===== src/rtl/cont_gray_param.sv =====
// Parametrised Gray-code counter over MOD states, centred in the code space.
// Optional up/down direction enabled by defining CONT_GRAY_UPDOWN_EN.
module cont_gray_param #(
  parameter int WIDTH = 3,
  parameter int MOD   = 6
) (
  input  logic             ck,
  input  logic             clr,
  input  logic             en,
  input  logic             dn,
  input  logic             ld,
  input  logic [WIDTH-1:0] d,
  output logic [WIDTH-1:0] a,
  output logic [WIDTH-1:0] idx,
  output logic             tc,
  output logic             err
);

  localparam int OFFSET = ((2 ** WIDTH) - MOD) / 2;

  generate
    if (WIDTH < 2 || WIDTH > 16) begin : g_bad_width
      $error("cont_gray_param: WIDTH out of range");
    end
    if (MOD < 2 || MOD > (2 ** WIDTH)) begin : g_bad_mod
      $error("cont_gray_param: MOD out of range");
    end
  endgenerate

  localparam logic [WIDTH:0]   OFF_W = (WIDTH+1)'(OFFSET);
  localparam logic [WIDTH:0]   MOD_W = (WIDTH+1)'(MOD);
  localparam logic [WIDTH-1:0] LAST  = WIDTH'(MOD - 1);
  localparam logic [WIDTH-1:0] ONE   = WIDTH'(1);
  localparam logic [WIDTH-1:0] A_RST = OFF_W[WIDTH-1:0] ^ OFF_W[WIDTH:1];

  logic [WIDTH-1:0] r_idx;
  logic [WIDTH-1:0] r_a;
  logic             r_err;

  logic             w_dn;
  logic             w_ld_ok;
  logic             w_at_last;
  logic             w_at_zero;
  logic [WIDTH-1:0] w_step;
  logic [WIDTH-1:0] w_nxt_idx;
  logic [WIDTH:0]   w_sum;
  logic [WIDTH-1:0] w_nxt_a;

`ifdef CONT_GRAY_UPDOWN_EN
  assign w_dn = dn;
`else
  logic w_unused_dn;
  assign w_unused_dn = dn;
  assign w_dn        = 1'b0;
`endif

  assign w_ld_ok   = ({1'b0, d} < MOD_W);
  assign w_at_last = (r_idx == LAST);
  assign w_at_zero = (r_idx == '0);

  always_comb begin
    w_step = r_idx;
    if (w_dn)
      w_step = w_at_zero ? LAST : r_idx - ONE;
    else
      w_step = w_at_last ? '0 : r_idx + ONE;
  end

  always_comb begin
    w_nxt_idx = r_idx;
    if (ld) begin
      if (w_ld_ok)
        w_nxt_idx = d;
    end else if (en) begin
      w_nxt_idx = w_step;
    end
  end

  // Gray code of the offset index; sum never overflows WIDTH+1 bits
  assign w_sum   = {1'b0, w_nxt_idx} + OFF_W;
  assign w_nxt_a = w_sum[WIDTH-1:0] ^ w_sum[WIDTH:1];

  always_ff @(posedge ck or posedge clr) begin
    if (clr) begin
      r_idx <= '0;
      r_a   <= A_RST;
      r_err <= 1'b0;
    end else begin
      r_idx <= w_nxt_idx;
      r_a   <= w_nxt_a;
      r_err <= ld & ~w_ld_ok;
    end
  end

  assign a   = r_a;
  assign idx = r_idx;
  assign err = r_err;
  assign tc  = en & ~ld & (w_dn ? w_at_zero : w_at_last);

endmodule


===== config.mk =====
export PLATFORM = ihp-sg13g2
export DESIGN_NAME = cont_gray_param
export DESIGN_NICKNAME = d
export VERILOG_FILES = /design/src/rtl/cont_gray_param.sv
export SDC_FILE = /design/constraint.sdc
export NUM_CORES = 1
export LEC_CHECK = 0
export BUFFER_PORTS_ARGS = -buffer_cell sg13g2_buf_2
export CAP_MARGIN = 0
export CELL_PAD_IN_SITES_DETAIL_PLACEMENT = 1
export CELL_PAD_IN_SITES_GLOBAL_PLACEMENT = 2
export CORE_AREA = 25 25 88 91
export CTS_CLUSTER_DIAMETER = 60
export DETAILED_ROUTE_END_ITERATION = 8
export DIE_AREA = 0 0 113 116
export PLACE_DENSITY = 0.57
export SYNTH_ARGS = -nofsm -noshare
export SYNTH_HDL_FRONTEND = slang
export SYNTH_SLANG_ARGS = --single-unit

===== constraint.sdc =====
create_clock -name ck -period 1.2 [get_ports ck]
set_clock_uncertainty 0.1 [all_clocks]
set_input_delay 0.18 -clock ck [delete_from_list [all_inputs] [get_ports ck]]
set_output_delay 0.18 -clock ck [all_outputs]
set_load 0.01 [all_outputs]

Word-level counts from Yosys, hierarchy flattened
Index checks and enable logic that the tools add are counted.
W data, S select, Z words.
{"block": "word_totals", "reg_bits": 7, "input_bits": 8, "out_inout_bits": 8, "word_cells": 17}
{"block": "op_classes", "addsub": 2, "magnitude_cmp": 1, "eq_ne": 1, "n_mux": 4, "bitwise_logic": 6}
{"operator": "$mux W3", "count": 4}
{"operator": "$add A3 B1 Y4 const B", "count": 1}
{"operator": "$add A3 B1 Y3 const B", "count": 1}
{"operator": "$and A1 B1 Y1", "count": 3}
{"operator": "$eq A3 B3 Y1 const B", "count": 1}
{"operator": "$lt A3 B3 Y1 const B", "count": 1}
{"operator": "$xor A3 B3 Y3", "count": 1}
{"operator": "$not A1 Y1", "count": 2}

Depth between registers and ports, before layout
Gate-level depths: netlist of run 1.
{"block": "depth", "depth_word": 6, "mapped_depth": 6, "depth_no_buf": 5}

Least setup slack after synthesis of run 1
Ideal clock, no wire load.
{"block": "synth_path", "kind": "reg2reg", "start": "register r_idx[0], in the netlist idx[0]", "end": "register r_a[1], in the netlist a[1]", "setup_ps": 125, "t_arrival_ps": 697, "required_time_ps": 975, "setup_slack_ps": 278, "path_stages_with_launch": 6, "path_buffers": 0, "synth_period_minus_slack_ps": 922, "cell_sequence": "dfrbpq_1 > nand2_1 > or4_2 > nand3_1 > nor2_2 > xnor2_1"}
{"block": "synth_via", "elab_chain_len": 6, "word_cells_on_any_way": 8, "cone_classes": "add/sub: 2; eq/ne: 1; mux: 4; bitwise: 1"}
{"element": "from (decl)", "line": "36", "text": "logic [WIDTH-1:0] r_idx;"}
{"element": "from (signal assigned)", "line": "89", "text": "r_idx <= w_nxt_idx;"}
{"element": "$add A3 B1 Y3 or $eq A3 B3 Y1 (tied branches)", "line": "66, 58"}
{"element": "$mux W3 *", "line": "66", "text": "w_step = w_at_last ? '0 : r_idx + ONE;"}
{"element": "$mux W3 *", "line": "74", "text": "end else if (en) begin"}
{"element": "$mux W3 *", "line": "71", "text": "if (ld) begin"}
{"element": "net w_nxt_idx[1]", "line": "45", "text": "logic [WIDTH-1:0] w_nxt_idx;"}
{"element": "$add A3 B1 Y4 *", "line": "80", "text": "assign w_sum = {1'b0, w_nxt_idx} + OFF_W;"}
{"element": "$xor A3 B3 Y3 *", "line": "81", "text": "assign w_nxt_a = w_sum[WIDTH-1:0] ^ w_sum[WIDTH:1];"}
{"element": "net w_nxt_a[1]", "line": "47", "text": "logic [WIDTH-1:0] w_nxt_a;"}
{"element": "to (signal assigned)", "line": "90", "text": "r_a <= w_nxt_a;"}
{"element": "to (decl)", "line": "37", "text": "logic [WIDTH-1:0] r_a;"}
The timed path passes the listed nets; every way through them passes the cells marked *.

Worst setup path in the final report of run 1
{"block": "layout_path", "start": "register r_idx[0], in the netlist idx[0]", "end": "output port tc"}
{"block": "layout_via", "elab_chain_len": 2}
{"element": "$eq A3 B3 Y1", "line": "58", "text": "assign w_at_last = (r_idx == LAST);"}
{"element": "$and A1 B1 Y1", "line": "98", "text": "assign tc = en & ~ld & (w_dn ? w_at_zero : w_at_last);"}
{"element": "to (decl)", "line": "15", "text": "output logic tc,"}
No other way between the ends.

==> key figures, run 1 <==
STA
  – Setup ws final: 0.1420 ns
  – Max-fanout violation count: 0
  – Max Slew Vio Count: 0
  – Tmin final: 1.058 ns
  – # setup viols final: 0
  – Fmax: 0.9452 GHz
  – RSZ-0062 raised after global routing: no
  – Worst-Margin Slew: 0.1771 ns
  – Final period utilization: 88.17%
  – Hold Worst Slack: 0.1308 ns
  – Post-route setup TNS: 0 ns
  – Relative slew slack: 92.94%
  – Hold Fails Final Rpt: 0

Setup path
  – Flop2flop setup slack: 0.17 ns
  – Reg-to-Reg Start: idx[0]
  – CP required: 0.92 ns
  – R2R cell count: 5
  – Reg2reg end: a[1]
  – Crit path kind: reg -> out
  – Critical Path AT: 0.78 ns
  – Startpoint Class: flip-flop
  – CP max FO: 4
  – Crit end category: output pin

Job
  – Maximum Capacitance Violations: 0

Power and ir drop
  – Pleak: 199.1 nW
  – Power Total: 579.5 µW
  – Peak VDD IR: 1889 µV
  – Pwr/cell area: 755.1 nW/µm²

Place
  – HPWL Detailed: 1.158 mm
  – Placed cell count: 49
  – Post-Place Worst Slack: 0.1518 ns
  – RD Place Congestion: 0.4732
  – Cell Area, Placed: 734.8 µm²
  – Port Buffers: 14

Die
  – Die X: 113 µm
  – Well-Tap Cells: 0
  – Total core area: 4010 µm²
  – Rows: 17
  – IO Count: 16
  – Die Y: 116 µm
  – Die Area: 13,110 µm²
  – Initial core utilization: 15.57%

Hold path
  – WHS Endpoint: err
  – Hold Path Depth: 2
  – Hold Crit Class: in -> reg
  – Hold_sp: d[2]

Synthesis
  – Largest area contributor in the netlist: dfrbpq_1
  – Synth top area cells: dfrbpq_1 55%, nand3b_1 6.1%, inv_1 4.4%, nand3_1 4.4%, and3_1 4.1%
  – Cell area after synthesis: 624.2 µm²
  – Count leader, synth: dfrbpq_1
  – Ys flop type: dfrbpq_1
  – Mapped Cells: 35
  – Netlist cell types: 17
  – Yosys warns: 1
  – Mean post-synth cell area: 17.83 µm²
  – Total nets after synthesis: 43
  – Post-synthesis sequential area ratio: 54.94%
  – Synth top area share: 54.94%
  – Post-synth top cells: 7 x dfrbpq_1, 5 x inv_1, 3 x nand2_1, 3 x nand3_1, 3 x nand3b_1
  – Yosys reg bits: 7

Clock network
  – H-tree levels: 1
  – Clock Tree Buf Depth: 2
  – Clk sink count: 7
  – CTS tree: done
  – Worst skew pair latency: 0.15 ns
  – CTS Buf Count: 3
  – Root buffer cell: buf_2
  – Hold-fix buffers, CTS: 0
  – Clock transition at path regs: 0.05 ns
  – # Post-CTS Setup Buffers: 0
  – Post_cts resized: 0

Route
  – Metal3 routed WL: 617 µm
  – Vias: 275
  – Routed Antenna Nets: 0
  – Initial DRC count: 13
  – Total Wirelength: 1.408 mm
  – Post-DR wirelength/cell: 26.57 µm
  – Wl on Metal2: 791 µm
  – DR DRC count: 0
  – Drt first pass iters: 2
  – Metal4 wire length: 0 µm
  – Vias/cell: 5.189

Finish
  – Core Util, Final: 19.14%
  – Final net count: 62
  – Share of cells above drive strength 1: 35.85%
  – Fin cells: 53
  – Area growth syn-to-layout: 22.97%
  – N_diodes: 0
  – Post-route design area: 767.5 µm²

GRT
  – Initial antenna violation count: 0
  – Total global-route track usage: 1.652%
  – Congestion Overflow GR: 0
  – Vias in the first global route: 331
  – Pin count of the biggest net entering global routing: 8
  – Global-route wire length before repair: 2.239 mm

Run status
  – Status: complete, no violations
-- sequential cells by signal (all words and copies together) (netlist names) --
signal  cells
a           3
err         1
idx         3
-- worst max-delay path: stages, from the launching register on --
cell      delay, ns
dfrbpq_1       0.22
nand2_1        0.12
nor4_1         0.16
buf_2          0.13
-- per-layer routing --
metal   track usage [%]  up-vias  share of wire, %
Metal4                0        0                 0
Metal2            4.044      117                56
Metal5                0        -                 0
Metal3            2.688        0                44
Metal1                -      158                 -
-- final cells by class --
type / instances / area, µm²
fillers: 312 / 3242
clock inverters: 1 / 5.443
multi-input cells: 22 / 230.4
inverters: 5 / 27.22
repair buffers: 15 / 134.3
clock buffers: 3 / 27.22
flip-flops and latches: 7 / 342.9
-- power by group --
part,internal [mW],switching (mW)
clock network,0.0518,0.0518
logic,0.0471,0.0513
registers,0.363,0.0147
total,0.462,0.118
-- cells by family (layout without fill, tap and decap cells) --
logic type             Yosys count  count (layout)  share of synthesized area, %
flip-flops                       7               7                         54.94
AND/OR/NAND/NOR                 17              17                         28.20
AO/OA/AOI/OAI                    4               4                         6.395
XOR/XNOR                         1               1                         2.326
buffers and inverters            6              24                         8.140
-- worst max-delay path by stage --
stage / from / to / cells after the start
finish: idx[0] / tc / 3
global placement: en / a[1] / 6
floorplan: idx[0] / a[1] / 5
global route: idx[0] / a[1] / 5
detailed placement: en / a[1] / 6
CTS: idx[0] / tc / 3
-- layout by cell type (no fill, tap or decap) --
master,instances
and3_1,2
nor2_1,1
xnor2_1,1
nand2b_1,1
nor3_1,1
buf_2,17
dfrbpq_1,7
nand2_1,3
o21ai_1,2
a21o_1,1
nand3b_1,3
or4_2,1
a21oi_1,1
buf_1,1
nand3_1,3
nor2_2,1
inv_1,6
nor4_1,1
No activity file was read; power rests on OpenSTA's default activity.
==> run 2: changes to the inputs <==
--- a/config.mk
+++ b/config.mk
@@ -13,7 +13,8 @@
 export CTS_CLUSTER_DIAMETER = 60
 export DETAILED_ROUTE_END_ITERATION = 8
 export DIE_AREA = 0 0 113 116
-export PLACE_DENSITY = 0.57
+export PLACE_DENSITY = 0.59
 export SYNTH_ARGS = -nofsm -noshare
 export SYNTH_HDL_FRONTEND = slang
 export SYNTH_SLANG_ARGS = --single-unit
+export TNS_END_PERCENT = 30
==> constraint.sdc (replaced) <==
create_clock -name ck -period 0.85 [get_ports ck]
set_clock_uncertainty 0.1 [all_clocks]
set_input_delay 0.1275 -clock ck [delete_from_list [all_inputs] [get_ports ck]]
set_output_delay 0.1275 -clock ck [all_outputs]
set_load 0.01 [all_outputs]
==> key figures, run 2 (synthesis gave the netlist of run 1 again) <==
Die
  – Die X: 113 µm (unchanged)
  – Die Y: 116 µm (unchanged)
  – IO Count: 16 (unchanged)
  – Rows: 17 (unchanged)
  – Initial core utilization: 15.57% (unchanged)
  – Total core area: 4010 µm² (unchanged)
  – Well-Tap Cells: 0 (unchanged)
  – Die Area: 13,110 µm² (unchanged)

Power and ir drop
  – Logic gate share of total power: 20.6% (+3.6 points)
  – Int Power: 679.1 µW (+47%)
  – Net Sw Frac: 20.70% (+0.38 points)
  – Pwr/cell area: 948.0 nW/µm² (+26%)
  – Pleak: 189.3 nW (-4.9%)
  – Reg power frac: 62.3% (-2.8 points)
  – Clk pwr share: 17.1% (-0.8 points)
  – Switching pwr: 177.3 µW (+51%)
  – Peak VDD IR: 5216 µV (+180%)

Route
  – Initial DRC count: 22 (+9)
  – Vias: 324 (+18%)
  – Post-DR wirelength/cell: 21.72 µm (-18%)
  – Routed Antenna Nets: 0 (unchanged)
  – Vias/cell: 4.696 (-9.5%)
  – Total Wirelength: 1.499 mm (+6.5%)
  – DR DRC count: 0 (unchanged)
  – Drt first pass iters: 3 (+1)

Setup path
  – Critical Path AT: 0.76 ns (-0.02 ns)
  – Crit path kind: reg -> out
  – CP required: 0.62 ns (-0.30 ns)
  – Crit end category: output pin
  – Startpoint Class: flip-flop
  – Slowest-stage cell, CP: dfrbpq_2
  – Crit path top cell by count: buf_2
  – Critical path's largest stage delay: 0.20 ns (-0.02 ns)
  – Crit-path cells: nand2_2 > buf_2 > buf_1 > nor4_2 > buf_2
  – CP max FO: 3 (-1)

GRT
  – Pin count of the biggest net entering global routing: 8 (unchanged)
  – Initial antenna violation count: 0 (unchanged)
  – Grt Metal4 use: 0% (unchanged)
  – Vias in the first global route: 377 (+14%)
  – Global route hottest layer: Metal2
  – Total global-route track usage: 1.714% (+0.063 points)
  – Congestion Overflow GR: 0 (unchanged)
  – GRT Metal3 Usage: 2.464% (-0.22 points)
  – Global-route wire length before repair: 2.325 mm (+3.8%)
  – Metal2 Usage GRT: 4.606% (+0.56 points)

STA
  – Fmax: 1.016 GHz
  – Max Slew Vio Count: 0 (unchanged)
  – Max-fanout violation count: 0 (unchanged)
  – Relative slew slack: 92.68% (-0.26 points)
  – Final period utilization: 115.8%
  – Hold Fails Final Rpt: 0 (unchanged)
  – Setup ws final: -0.1345 ns (-0.2765 ns)
  – Worst-Margin Slew: 0.1836 ns (+0.006467 ns)
  – # setup viols final: 6 (+6)
  – RSZ-0062 raised after global routing: yes
  – Post-route setup TNS: -0.5154 ns (-0.5154 ns)
  – Tmin final: 0.9845 ns

Clock network
  – Clock transition at path regs: 0.04 ns (about the same)
  – CTS Buf Count: 3 (unchanged)
  – CTS tree: done
  – Clock Tree Buf Depth: 2 (unchanged)
  – Clk sink count: 7 (unchanged)
  – H-tree levels: 1 (unchanged)
  – Worst skew pair latency: 0.15 ns (about the same)
  – Hold-fix buffers, CTS: 0 (unchanged)
  – Root buffer cell: buf_2

Place
  – Cell Area, Placed: 843.7 µm² (+15%)
  – Port Buffers: 14 (unchanged)
  – RD Place Congestion: 0.4793 (+1.3%)
  – HPWL Detailed: 1.204 mm (+4.0%)

Job
  – Maximum Capacitance Violations: 0 (unchanged)

Finish
  – Share of cells above drive strength 1: 34.78% (-1.1 points)
  – Area growth syn-to-layout: 44.77%
  – N_diodes: 0 (unchanged)
  – Final net count: 78 (+26%)
  – Most frequent cells in the layout: 18 x buf_2, 16 x buf_1, 6 x inv_1, 5 x dfrbpq_1
  – Post-route design area: 903.6 µm² (+18%)
  – Commonest non-fill, non-tap cell in the layout: buf_2
  – Core Util, Final: 22.53% (+3.4 points)

Hold path
  – Hold Crit Class: in -> reg

Run status
  – Status: finished, violations left
  – Violated checks: negative setup slack
[run 2: area by class of cell]
| cell class | instances | area [µm²] |
|---|---|---|
| sequential | 7 | 346.6 |
| timing repair buffer | 31 | 252.2 |
| inverter | 5 | 27.22 |
| fill | 319 | 3106 |
| clock buffer | 3 | 27.22 |
| multi-input combinational | 22 | 244.9 |
| clock inverter | 1 | 5.443 |
[run 2: critical path: cells and delay by family (launching register included)]
family | cells | cell delay (ns)
buffers and inverters | 3 | 0.27
DFF | 1 | 0.20
and+or+nand+nor | 2 | 0.14
[run 2: timing repair]
item	4_1_cts	5_1_grt
setup buffers	1	1
resized for setup	1	1
pin swaps	2	1
endpoints found under the setup margin	4	8
[run 2: path summary, 6_finish.rpt]
check,start,endpoint,slack [ns],depth (start not counted)
max,idx[0],tc,-0.13,5
min,d[2],err,0.13,3
max reg2reg,idx[0],a[1],-0.12,6
min reg2reg,idx[2],idx[2],0.36,2
max in group asynchronous,clr,idx[2],0.40,2
min in group asynchronous,clr,idx[0],0.22,2
[run 2: metrics by stage]
stage	power (mW)	worst slack, ns	instances	hold slack [ns]
after floorplan	0.6155	-0.01635	35	0.1344
after global placement	0.7129	-0.1020	63	0.2605
after detailed placement	0.7148	-0.1207	63	0.2604
after CTS	0.8679	-0.1399	68	0.1301
after global routing	0.9084	-0.1968	69	0.1371
final	0.8566	-0.1345	69	0.1269
[run 2: routing by layer]
metal | routed length [µm] | share of wire (%)
Metal2 | 879 | 59
Metal3 | 612 | 41
Metal4 | 7 | 0.47
Metal5 | 0 | 0
[run 2: power by group through the flow]
| stage | clock network, mW | logic [mW] | registers (mW) |
|---|---|---|---|
| 4_1_cts | 0.153 | 0.180 | 0.535 |
| 2_1_floorplan | 0 | 0.0667 | 0.549 |
| 5_1_grt | 0.169 | 0.202 | 0.537 |
| 6_report | 0.146 | 0.177 | 0.534 |
| 3_3_place_gp | 0 | 0.172 | 0.540 |
| 3_5_place_dp | 0 | 0.174 | 0.540 |
==> run 3: changes to the inputs <==
--- a/config.mk
+++ b/config.mk
@@ -9,10 +9,10 @@
 export CAP_MARGIN = 0
 export CELL_PAD_IN_SITES_DETAIL_PLACEMENT = 1
 export CELL_PAD_IN_SITES_GLOBAL_PLACEMENT = 2
-export CORE_AREA = 25 25 88 91
+export CORE_AREA = 17 17 80 83
 export CTS_CLUSTER_DIAMETER = 60
 export DETAILED_ROUTE_END_ITERATION = 8
-export DIE_AREA = 0 0 113 116
+export DIE_AREA = 0 0 97 100
 export PLACE_DENSITY = 0.59
 export SYNTH_ARGS = -nofsm -noshare
 export SYNTH_HDL_FRONTEND = slang
==> key figures, run 3 (synthesis gave the netlist of run 1 again) <==
GRT
  – Global-route wire length before repair: 2.347 mm (+0.95%)
  – Vias in the first global route: 397 (+5.3%)
  – Congestion Overflow GR: 0 (unchanged)
  – Total global-route track usage: 2.362% (+0.65 points)
  – Pin count of the biggest net entering global routing: 8 (unchanged)
  – Initial antenna violation count: 0 (unchanged)

Clock network
  – Worst skew pair latency: 0.15 ns (about the same)
  – Root buffer cell: buf_2
  – CTS Buf Count: 3 (unchanged)
  – Clock Tree Buf Depth: 2 (unchanged)
  – CTS tree: done
  – Clock transition at path regs: 0.04 ns (about the same)
  – Clk sink count: 7 (unchanged)
  – H-tree levels: 1 (unchanged)
  – Hold-fix buffers, CTS: 0 (unchanged)

Place
  – Port Buffers: 14 (unchanged)
  – RD Place Congestion: 0.4593 (-4.2%)
  – Cell Area, Placed: 836.4 µm² (-0.86%)
  – Post-Place Worst Slack: -0.1298 ns (-0.009046 ns)
  – HPWL Detailed: 1.116 mm (-7.4%)

Die
  – Well-Tap Cells: 0 (unchanged)
  – Rows: 16 (-1)
  – Die X: 97 µm (-14%)
  – Die Area: 9700 µm² (-26%)
  – IO Count: 16 (unchanged)
  – Initial core utilization: 16.54% (+0.97 points)
  – Die Y: 100 µm (-14%)
  – Total core area: 3774 µm² (-5.9%)

Route
  – Drt first pass iters: 4 (+1)
  – Vias/cell: 4.536 (-3.4%)
  – DR DRC count: 0 (unchanged)
  – Initial DRC count: 4 (-82%)
  – Routed Antenna Nets: 0 (unchanged)
  – Post-DR wirelength/cell: 20.39 µm (-6.1%)
  – Total Wirelength: 1.407 mm (-6.1%)
  – Vias: 313 (-3.4%)

Finish
  – FF+latch area: 346.6 µm² (unchanged)
  – Area growth syn-to-layout: 45.64%
  – N_diodes: 0 (unchanged)
  – Fill count: 296 (-7.2%)
  – Post-route design area: 909.0 µm² (+0.60%)
  – Final net count: 78 (unchanged)
  – Most frequent cells in the layout: 21 x buf_2, 13 x buf_1, 6 x inv_1, 5 x dfrbpq_1
  – Core Util, Final: 24.09% (+1.6 points)
  – Commonest non-fill, non-tap cell in the layout: buf_2
  – Multi-input gate area: 244.9 µm² (unchanged)
  – Share of cells above drive strength 1: 40.58% (+5.8 points)

Setup path
  – Startpoint Class: flip-flop
  – Critical Path AT: 0.77 ns (about the same)
  – Crit end category: output pin
  – R2R cell count: 6 (unchanged)
  – CP max FO: 3 (unchanged)
  – CP required: 0.62 ns (about the same)
  – Crit path kind: reg -> out

Power and ir drop
  – Power Total: 859.8 µW (+0.37%)
  – Peak VDD IR: 7491 µV (+44%)
  – Pleak: 175.0 nW (-7.6%)
  – Pwr/cell area: 945.8 nW/µm² (-0.23%)

STA
  – Hold Worst Slack: 0.1283 ns (+0.001373 ns)
  – Worst-Margin Slew: 0.1844 ns (+0.0007949 ns)
  – Hold Fails Final Rpt: 0 (unchanged)
  – Max-fanout violation count: 0 (unchanged)
  – Fmax: 0.9993 GHz (-1.6%)
  – RSZ-0062 raised after global routing: yes
  – Final period utilization: 117.7% (+1.9 points)
  – Setup ws final: -0.1507 ns (-0.01615 ns)
  – Relative slew slack: 92.65% (about the same)
  – Max Slew Vio Count: 0 (unchanged)
  – Tmin final: 1.001 ns (+0.01615 ns)
  – # setup viols final: 4 (-2)

Job
  – Maximum Capacitance Violations: 0 (unchanged)

Hold path
  – Hold Crit Class: in -> reg
  – Hold Path Depth: 3 (unchanged)

Run status
  – Violated checks: negative setup slack
  – Status: finished, violations left
[run 3: metrics by stage]
stage	instances	TNS, ns
2_1_floorplan	35	-0.01635
3_3_place_gp	62	-0.2114
3_5_place_dp	62	-0.2729
4_1_cts	67	-0.3406
5_1_grt	69	-0.6442
6_report	69	-0.3468
[run 3: where the power goes]
group	switching (mW)	internal (mW)	total, mW
clock network	0.0745	0.0731	0.148
registers	0.0167	0.516	0.533
logic	0.0871	0.0921	0.179
total	0.178	0.681	0.860
[run 3: routing by layer]
metal	GRT usage (%)	wire [µm]	part of all wire, %
Metal2	6.340	853	61
Metal4	0	3	0.21
Metal3	3.532	550	39
Metal5	0	0	0
[run 3: final timing paths]
check	startpoint	slack (ns)	end
worst max-delay path	idx[0]	-0.15	tc
worst min-delay path	d[2]	0.13	err
worst max register to register	idx[0]	-0.08	a[1]
worst min register to register	idx[0]	0.40	a[0]
max in group asynchronous	clr	0.40	a[2]
min in group asynchronous	clr	0.23	idx[0]
[run 3: critical path: stages, from the launching register on]
cell	delay, ns
dfrbpq_2	0.20
nand2_2	0.06
buf_2	0.09
buf_2	0.07
nor4_2	0.09
buf_2	0.11
[run 3: what timing repair did]
item,CTS,global route
pin swaps,3,3
setup buffers,1,2
gates resized for setup,1,4
endpoints found under the setup margin,4,8
[run 3: area by class of cell]
class	instances	share of cell area, %
timing repair buffer	31	28.34
sequential	7	38.12
multi-input combinational	22	26.95
inverter	5	2.994
clock buffer	3	2.994
clock inverter	1	0.5988
